===== src/rtl/sprite_pkg.sv =====
// Sprite animator states, register map of one sprite block and the delta helper.
package sprite_pkg;

    typedef enum logic [3:0] {
        SETTLE  = 4'd0,
        SZ_REQ  = 4'd1,
        SZ_ACK  = 4'd2,
        IDLE    = 4'd3,
        POS_REQ = 4'd4,
        POS_ACK = 4'd5,
        UPD     = 4'd6,
        ADR_REQ = 4'd7,
        ADR_ACK = 4'd8,
        NEXT    = 4'd9
    } state_t;

    localparam logic [31:0] REG_POS    = 32'h0;
    localparam logic [31:0] REG_SIZE   = 32'h4;
    localparam logic [31:0] REG_ADDR   = 32'h8;
    localparam logic [31:0] SPR_STRIDE = 32'd16;
    localparam logic [31:0] IMG_STRIDE = 32'h2000;

    // A sprite must always move, so a zero random step becomes +1.
    function automatic logic [11:0] sext_delta(input logic [3:0] n);
        return (n == 4'd0) ? 12'd1 : {{8{n[3]}}, n};
    endfunction

endpackage


===== src/rtl/wishbone_pkg.sv =====
// Shared Wishbone 32-bit request/response types used by the bus masters in this slice.
package wishbone_pkg;

    typedef enum logic [1:0] {
        LINEAR = 2'd0,
        WRAP4  = 2'd1,
        WRAP8  = 2'd2,
        WRAP16 = 2'd3
    } wb_bte_t;

    typedef enum logic [2:0] {
        CLASSIC     = 3'd0,
        CONST_BURST = 3'd1,
        INCR_BURST  = 3'd2,
        END_BURST   = 3'd7
    } wb_cti_t;

    typedef struct packed {
        logic        cyc;
        logic        stb;
        logic        we;
        logic [3:0]  sel;
        logic [31:0] adr;
        logic [31:0] dat;
        wb_bte_t     bte;
        wb_cti_t     cti;
        logic [7:0]  blen;
        logic [3:0]  cid;
    } wb_write_request32_t;

    typedef struct packed {
        logic        ack;
        logic        err;
        logic        rty;
        logic [31:0] dat;
    } wb_read_response32_t;

endpackage


===== src/rtl/lfsr27.sv =====
// Free-running 27-bit Fibonacci LFSR (x^27 + x^5 + x^2 + x + 1), advances every clock.
module lfsr27 #(
    parameter logic [26:0] SEED = 27'h2A5A5A5
) (
    input  logic        clk,
    input  logic        rst_n,
    output logic [26:0] q
);

    always_ff @(posedge clk or negedge rst_n) begin
        if (!rst_n) begin
            q <= SEED;
        end else begin
            q <= {q[25:0], q[26] ^ q[4] ^ q[1] ^ q[0]};
        end
    end

endmodule


===== src/rtl/sprite_animator.sv =====
// Wishbone write master that sizes NSPR sprites once, then moves them as bouncing objects per vsync.
//
// state   | meaning
// SETTLE  | let the LFSR run INIT_DLY cycles after reset
// SZ_REQ  | issue SIZE write for sprite idx, latch grid position and random deltas
// SZ_ACK  | wait for ack/timeout of SIZE write
// IDLE    | wait for a vsync rising edge with en_i=1
// POS_REQ | issue POS write for sprite idx
// POS_ACK | wait for ack/timeout of POS write
// UPD     | reflect deltas at bounds and advance position
// ADR_REQ | issue image ADDR write (mirrored image when moving right)
// ADR_ACK | wait for ack/timeout of ADDR write
// NEXT    | step to next sprite or finish the pass
module sprite_animator
    import wishbone_pkg::*;
    import sprite_pkg::*;
#(
    parameter int          NSPR       = 32,
    parameter logic [31:0] REG_BASE   = 32'h0,
    parameter logic [31:0] IMG_BASE   = 32'h00300000,
    parameter logic [31:0] IMG_MIRROR = 32'h1000,
    parameter int          HMIN       = 260,
    parameter int          HMAX       = 980,
    parameter int          VMIN       = 50,
    parameter int          VMAX       = 580,
    parameter int          H0         = 200,
    parameter int          HSTEP      = 70,
    parameter int          V0         = 100,
    parameter int          VSTEP      = 100,
    parameter int          INIT_DLY   = 100000,
    parameter int          TIMEOUT    = 255
) (
    input  logic                clk,
    input  logic                rst_n,
    input  logic                en_i,
    input  logic                vsync_i,
    output logic                cs,
    output wb_write_request32_t wb_req,
    input  wb_read_response32_t wb_resp,
    output logic                busy_o,
    output logic                ovr_o,
    output logic                err_o,
    output logic [3:0]          state_o
);

    localparam int             IW       = (NSPR > 1) ? $clog2(NSPR) : 1;
    localparam logic [IW-1:0]  LAST     = IW'(NSPR - 1);
    localparam logic [31:0]    DLY_LAST = 32'(INIT_DLY - 1);
    localparam logic [7:0]     TMO_LAST = 8'(TIMEOUT - 1);
    localparam logic [11:0]    HMIN12   = 12'(HMIN);
    localparam logic [11:0]    HMAX12   = 12'(HMAX);
    localparam logic [11:0]    VMIN12   = 12'(VMIN);
    localparam logic [11:0]    VMAX12   = 12'(VMAX);

    state_t             state;
    logic [IW-1:0]      idx;
    logic [31:0]        dly_cnt;
    logic [7:0]         tmo_cnt;
    logic [2:0]         vs_q;
    logic [26:0]        lfsr;
    logic [11:0]        hpos   [NSPR];
    logic [11:0]        vpos   [NSPR];
    logic signed [11:0] hdelta [NSPR];
    logic signed [11:0] vdelta [NSPR];

    logic               vs_rise;
    logic [31:0]        idx32, blk_adr, wr_adr, wr_dat;
    logic [11:0]        h_cur, v_cur, h_grid, v_grid;
    logic signed [11:0] hd_cur, vd_cur, hd_upd, vd_upd;
    logic [1:0]         r;
    logic               lfsr_unused, resp_unused;

    lfsr27 u_lfsr (
        .clk   (clk),
        .rst_n (rst_n),
        .q     (lfsr)
    );

    assign vs_rise     = vs_q[1] & ~vs_q[2];
    assign cs          = wb_req.cyc;
    assign state_o     = state;
    assign lfsr_unused = ^{lfsr[22:12], lfsr[7:2]};
    assign resp_unused = ^{wb_resp.err, wb_resp.rty, wb_resp.dat};

    always_comb begin
        idx32   = 32'(idx);
        blk_adr = REG_BASE + idx32 * SPR_STRIDE;
        h_cur   = hpos[idx];
        v_cur   = vpos[idx];
        hd_cur  = hdelta[idx];
        vd_cur  = vdelta[idx];
        h_grid  = 12'(H0 + (idx32 % 8) * HSTEP);
        v_grid  = 12'(V0 + (idx32 / 8) * VSTEP);
        r       = lfsr[1:0];
        // Direction-gated reflection: a sprite already heading back inward is left alone.
        hd_upd  = ((h_cur < HMIN12 && hd_cur[11]) || (h_cur > HMAX12 && !hd_cur[11])) ? -hd_cur : hd_cur;
        vd_upd  = ((v_cur < VMIN12 && vd_cur[11]) || (v_cur > VMAX12 && !vd_cur[11])) ? -vd_cur : vd_cur;
        wr_adr  = wb_req.adr;
        wr_dat  = wb_req.dat;
        case (state)
            SZ_REQ: begin
                wr_adr = blk_adr + REG_SIZE;
                wr_dat = {4'h8, 4'hA, 2'b00, r, 2'b00, r, 8'd21, 8'd24};
            end
            POS_REQ: begin
                wr_adr = blk_adr + REG_POS;
                wr_dat = {4'h0, v_cur, 4'h0, h_cur};
            end
            ADR_REQ: begin
                wr_adr = blk_adr + REG_ADDR;
                wr_dat = IMG_BASE + idx32 * IMG_STRIDE + (hd_cur[11] ? 32'h0 : IMG_MIRROR);
            end
            default: ;
        endcase
    end

    always_ff @(posedge clk or negedge rst_n) begin
        if (!rst_n) begin
            state       <= SETTLE;
            idx         <= '0;
            dly_cnt     <= '0;
            tmo_cnt     <= '0;
            vs_q        <= '0;
            busy_o      <= 1'b1;
            ovr_o       <= 1'b0;
            err_o       <= 1'b0;
            wb_req.cyc  <= 1'b0;
            wb_req.stb  <= 1'b0;
            wb_req.we   <= 1'b0;
            wb_req.sel  <= 4'hF;
            wb_req.adr  <= '0;
            wb_req.dat  <= '0;
            wb_req.bte  <= LINEAR;
            wb_req.cti  <= CLASSIC;
            wb_req.blen <= '0;
            wb_req.cid  <= 4'd7;
            for (int i = 0; i < NSPR; i++) begin
                hpos[i]   <= '0;
                vpos[i]   <= '0;
                hdelta[i] <= '0;
                vdelta[i] <= '0;
            end
        end else begin
            vs_q <= {vs_q[1:0], vsync_i};
            if (vs_rise && busy_o) ovr_o <= 1'b1;
            case (state)
                SETTLE: begin
                    if (dly_cnt == DLY_LAST) state <= SZ_REQ;
                    else                     dly_cnt <= dly_cnt + 32'd1;
                end
                SZ_REQ, POS_REQ, ADR_REQ: begin
                    if (!wb_resp.ack) begin
                        wb_req.cyc <= 1'b1;
                        wb_req.stb <= 1'b1;
                        wb_req.we  <= 1'b1;
                        wb_req.adr <= wr_adr;
                        wb_req.dat <= wr_dat;
                        tmo_cnt    <= '0;
                        case (state)
                            SZ_REQ: begin
                                hpos[idx]   <= h_grid;
                                vpos[idx]   <= v_grid;
                                hdelta[idx] <= sext_delta(lfsr[26:23]);
                                vdelta[idx] <= sext_delta(lfsr[11:8]);
                                state       <= SZ_ACK;
                            end
                            POS_REQ: state <= POS_ACK;
                            default: state <= ADR_ACK;
                        endcase
                    end
                end
                SZ_ACK, POS_ACK, ADR_ACK: begin
                    // A timed-out write is treated as acked so a dead slave cannot stall the pass.
                    if (wb_resp.ack || tmo_cnt == TMO_LAST) begin
                        wb_req.cyc <= 1'b0;
                        wb_req.stb <= 1'b0;
                        wb_req.we  <= 1'b0;
                        if (!wb_resp.ack) err_o <= 1'b1;
                        case (state)
                            SZ_ACK: begin
                                if (idx == LAST) begin
                                    idx    <= '0;
                                    busy_o <= 1'b0;
                                    state  <= IDLE;
                                end else begin
                                    idx   <= idx + 1'b1;
                                    state <= SZ_REQ;
                                end
                            end
                            POS_ACK: state <= UPD;
                            default: state <= NEXT;
                        endcase
                    end else begin
                        tmo_cnt <= tmo_cnt + 8'd1;
                    end
                end
                IDLE: begin
                    if (vs_rise && en_i) begin
                        busy_o <= 1'b1;
                        state  <= POS_REQ;
                    end
                end
                UPD: begin
                    hdelta[idx] <= hd_upd;
                    vdelta[idx] <= vd_upd;
                    hpos[idx]   <= h_cur + $unsigned(hd_upd);
                    vpos[idx]   <= v_cur + $unsigned(vd_upd);
                    state       <= ADR_REQ;
                end
                NEXT: begin
                    if (idx == LAST) begin
                        idx    <= '0;
                        busy_o <= 1'b0;
                        state  <= IDLE;
                    end else begin
                        idx   <= idx + 1'b1;
                        state <= POS_REQ;
                    end
                end
                default: state <= SETTLE;
            endcase
        end
    end

endmodule

===== config.mk =====
export PLATFORM = asap7
export DESIGN_NAME = sprite_animator
export DESIGN_NICKNAME = d
export VERILOG_FILES = /design/src/rtl/sprite_pkg.sv /design/src/rtl/wishbone_pkg.sv /design/src/rtl/lfsr27.sv /design/src/rtl/sprite_animator.sv
export SDC_FILE = /design/constraint.sdc
export NUM_CORES = 2
export LEC_CHECK = 0
export CAP_MARGIN = 20
export CORE_ASPECT_RATIO = 0.7
export CORE_MARGIN = 3
export CORE_UTILIZATION = 30
export CORNER = BC
export DETAILED_ROUTE_END_ITERATION = 8
export DONT_BUFFER_PORTS = 1
export GPL_TIMING_DRIVEN = 1
export PLACE_DENSITY = 0.49
export SYNTH_ARGS = -nofsm -noshare
export SYNTH_HDL_FRONTEND = slang
export SYNTH_SLANG_ARGS = --single-unit
export TNS_END_PERCENT = 20

===== constraint.sdc =====
# times in ps, capacitances in fF
create_clock -name clk -period 1220 [get_ports clk]
set_input_delay 244 -clock clk [delete_from_list [all_inputs] [get_ports clk]]
set_output_delay 244 -clock clk [all_outputs]
set_load 3 [all_outputs]

==> flow_summary_export.csv <==
group,metric,value,unit
run_status,status,"finished with violations",
run_status,violations,"max-slew violations",
setup_path,worstSetupStartpoint,"idx[0]",
logic_synthesis,synth_simple_gate_area_share,15.49,%
clocking,clk_pin_slew,18,ps
worst_hold_path,hold_path_startpoint,"u_lfsr.q[12]",
timing,tightest_slew,418.0,ps
setup_path,endpoint_kind,"register",
die,dieArea,5234,um2
clocking,cts_made_buffers,83,
detailed_routing,wl_per_cell,5.215,um
logic_synthesis,synth-compound-area-share,28.29,%
setup_path,path_class,"reg -> reg",
global_routing,grt_pass1_wl,70520,um
setup_path,required,1303,ps
detailed_routing,viasPerCell,10.22,
timing,finalSetupTns,0,ps
setup_path,r2r_cells,17,
setup_path,cp.arrival,1146,ps
layout,nets,9680,
layout,final_cell_mix,"TIEHIx1, DFFASRHQNx1, NAND2x1",
logic_synthesis,ys_seq_area_share,47.60,%
detailed_routing,drc_errors,0,
global_routing,grt_pass1_vias,82478,
placed_design,dpl.hpwl,31430,um
job,maxCapViolCount,0,
logic_synthesis,synthAdderAreaFrac,0.08634,%
setup_path,crit_fanout,74,
clocking,cts_tree,"built",
die,die_w,85.20,um
power,power.share.combinational,3.2,%
global_routing,groute.usage.overall,11.85,%
logic_synthesis,synth_area_per_cell,0.1532,um2
logic_synthesis,synth_warnings,1,
detailed_routing,drtPass1Iterations,6,
placed_design,place_congestion,0.6193,
timing,fin_crit,1062,ps
logic_synthesis,synth-xor-area-share,0.9741,%
placed_design,port_buffers,0,
layout,layout-drive-gt1-share,21.78,%
logic_synthesis,netlist_area,1317,um2
detailed_routing,drtAntennaViolNets,0,
power,switching_share,24.82,%
power,worst_ir_drop_vdd,1.858,mV
clocking,htreeDepth,3,
power,p_int,2.667,mW
worst_hold_path,timing.hold.worst_path_depth,1,
timing,report.final.slew_viol_count,245,
timing,setup_violations,0,
clocking,ctsHoldBuffers,0,
power,p_sw,0.8808,mW
clocking,cts-root-buf,"BUFx16f",
layout,num-fill-cells,19178,
logic_synthesis,async_flop_share,100.0,%
setup_path,rr_startpoint,"idx[0]",
power,p_per_area,2511,nW/um2
layout,design_area,1413,um2
timing,rsz0062_at_grt,"no",
clocking,cts_resized,0,
power,total_leakage_power,893.5,nW
layout,antenna_cells,0,
power,p_seq_share,43.9,%
logic_synthesis,ys_ff_latch,1654,
timing,period_share,87.07,%
global_routing,grt_overflow,0,
placed_design,place_area,1361,um2
timing,hold_violations,0,
logic_synthesis,netlist_instances,8595,
worst_hold_path,hp-class,"reg -> reg",
clocking,clkSinkCount,1654,
detailed_routing,num_vias,106525,
die,top_level_ports,135,
logic_synthesis,ys_dominant_reg_cell,"DFFASRHQNx1",
die,dieHeight,61.44,um
layout,area_delta_synth_final,7.296,%
detailed_routing,wl_m4,10790,um
clocking,cts_buffer_depth,3,
logic_synthesis,synth_comb_area_leader,"compound AO/OA/AOI/OAI gates",
timing,fmax,941.4,MHz
detailed_routing,wl,54350,um
setup_path,critPathLaunchType,"register",
detailed_routing,wl_m2,19080,um
layout,layout_commonest_cell,"TIEHIx1",
die,initial_core_util,30.21,%
die,core,4360,um2
clocking,insertion_delay,100,ps
timing,slew_headroom,-30.61,%
clocking,post-cts-setup-buffers,0,
detailed_routing,drt_iter0_drc,3482,
die,num_rows,204,
timing,skew,19.37,ps
detailed_routing,wl_m3,23480,um
power,pwr-share-clk,52.9,%
global_routing,grt_max_degree,264,
logic_synthesis,ys_types,57,
cell families after synthesis:
| family | Yosys count |
|---|---|
| compound gates | 3125 |
| other cells | 2 |
| fa+ha+maj | 7 |
| xor+xnor | 80 |
| flops | 1654 |
| simple gates | 2269 |
| buf+inv | 1458 |
synthesized netlist by cell type (all sizes together) (4+ instances only):
cell type / count / area, um2
AND2: 110 / 9.681
AND3: 67 / 5.890
AO21: 307 / 26.87
OR3: 80 / 7.436
MAJ: 4 / 0.5249
AND4: 106 / 10.85
OA211: 791 / 92.26
OAI21: 100 / 11.66
DFFASRHQN: 1654 / 627.0
NOR2: 207 / 18.34
OR4: 93 / 9.492
XNOR2: 58 / 9.302
NOR3: 5 / 0.8019
AO22: 92 / 12.07
OR5: 30 / 3.499
OR2: 148 / 12.95
XOR2: 22 / 3.528
AO31: 6 / 1.400
AOI22: 101 / 14.73
NAND3: 6 / 0.9623
AO33: 163 / 23.77
OA31: 4 / 0.8748
BUF: 973 / 78.16
AOI21: 595 / 69.40
AO32: 232 / 27.06
OAI22: 351 / 51.18
AOI211: 9 / 1.575
NAND2: 1414 / 123.8
INV: 485 / 21.35
OA21: 352 / 35.93
AO221: 10 / 1.473
per-stage QoR:
stage               instances  setup slack (ps)  power, mW  util (%)  hold slack, ps
floorplan               10296             623.6      1.653         -           30.83
global placement        10256             280.7      1.702     31.22           31.85
detailed placement      10256             270.2      1.703     31.22           31.52
CTS                     10408             255.9      3.541     32.30           25.34
global route            10422             202.4      3.611     32.41           28.47
finish                  10422             157.8      3.548     32.41           26.08
cell type report:
class / count / area [um2] / area share [%]
tie cells: 1703 / 74.49 / 5.271
clock inverters: 28 / 2.887 / 0.2043
repair buffers: 230 / 30.44 / 2.154
inverters: 485 / 21.65 / 1.532
well taps: 717 / 20.91 / 1.479
clock buffers: 124 / 44.21 / 3.128
flip-flops and latches: 1654 / 627.0 / 44.37
multi-input cells: 5481 / 591.7 / 41.87
power by group through the flow:
stage                     registers (mW)  logic (mW)  clock network, mW
after floorplan                     1.59      0.0584                  0
after global placement              1.60       0.105                  0
after detailed placement            1.60       0.105                  0
after CTS                           1.56       0.105               1.88
after global routing                1.55       0.121               1.94
final                               1.56       0.114               1.88
worst paths after layout:
path | endpoint | slack, ps
worst min register to register | u_lfsr.q[13] | 26
max in group asynchronous | hdelta[370] | 510
worst max-delay path | hpos[58] | 158
worst min-delay path | u_lfsr.q[13] | 26
worst max register to register | hpos[58] | 158
min in group asynchronous | u_lfsr.q[13] | 129
registers in the layout, summed over array words and instances, names as in the netlist, 8 cells and up:
name,count
dly_cnt,32
hdelta,384
hpos,384
tmo_cnt,8
u_lfsr.q,27
vdelta,384
vpos,384
wb_req,35
worst max-delay path, cell delays in order (launching register included):
cell         delay [ps]
DFFASRHQNx1         106
CKINVDCx14           52
BUFx16f              31
BUFx6f               49
NAND2x1              14
AO32x1               29
OR5x1                40
NOR2x1               41
AND4x2               39
AND3x1               35
NAND2x1              17
NAND2x1              23
XNOR2x2              35
XNOR2x2              22
BUFx3                27
NOR2x1              130
AO21x1               43
OR3x2                25
per-layer routing:
layer,global-route usage [%],up-vias,share of wire (%)
M5,1.281,41,1.8
M4,7.774,819,20
M6,0.07955,4,0.083
M7,0,-,0.0074
M1,-,30902,-
M2,27.81,63018,35
M3,21.43,11741,43
(Power assumes the default switching activity.)
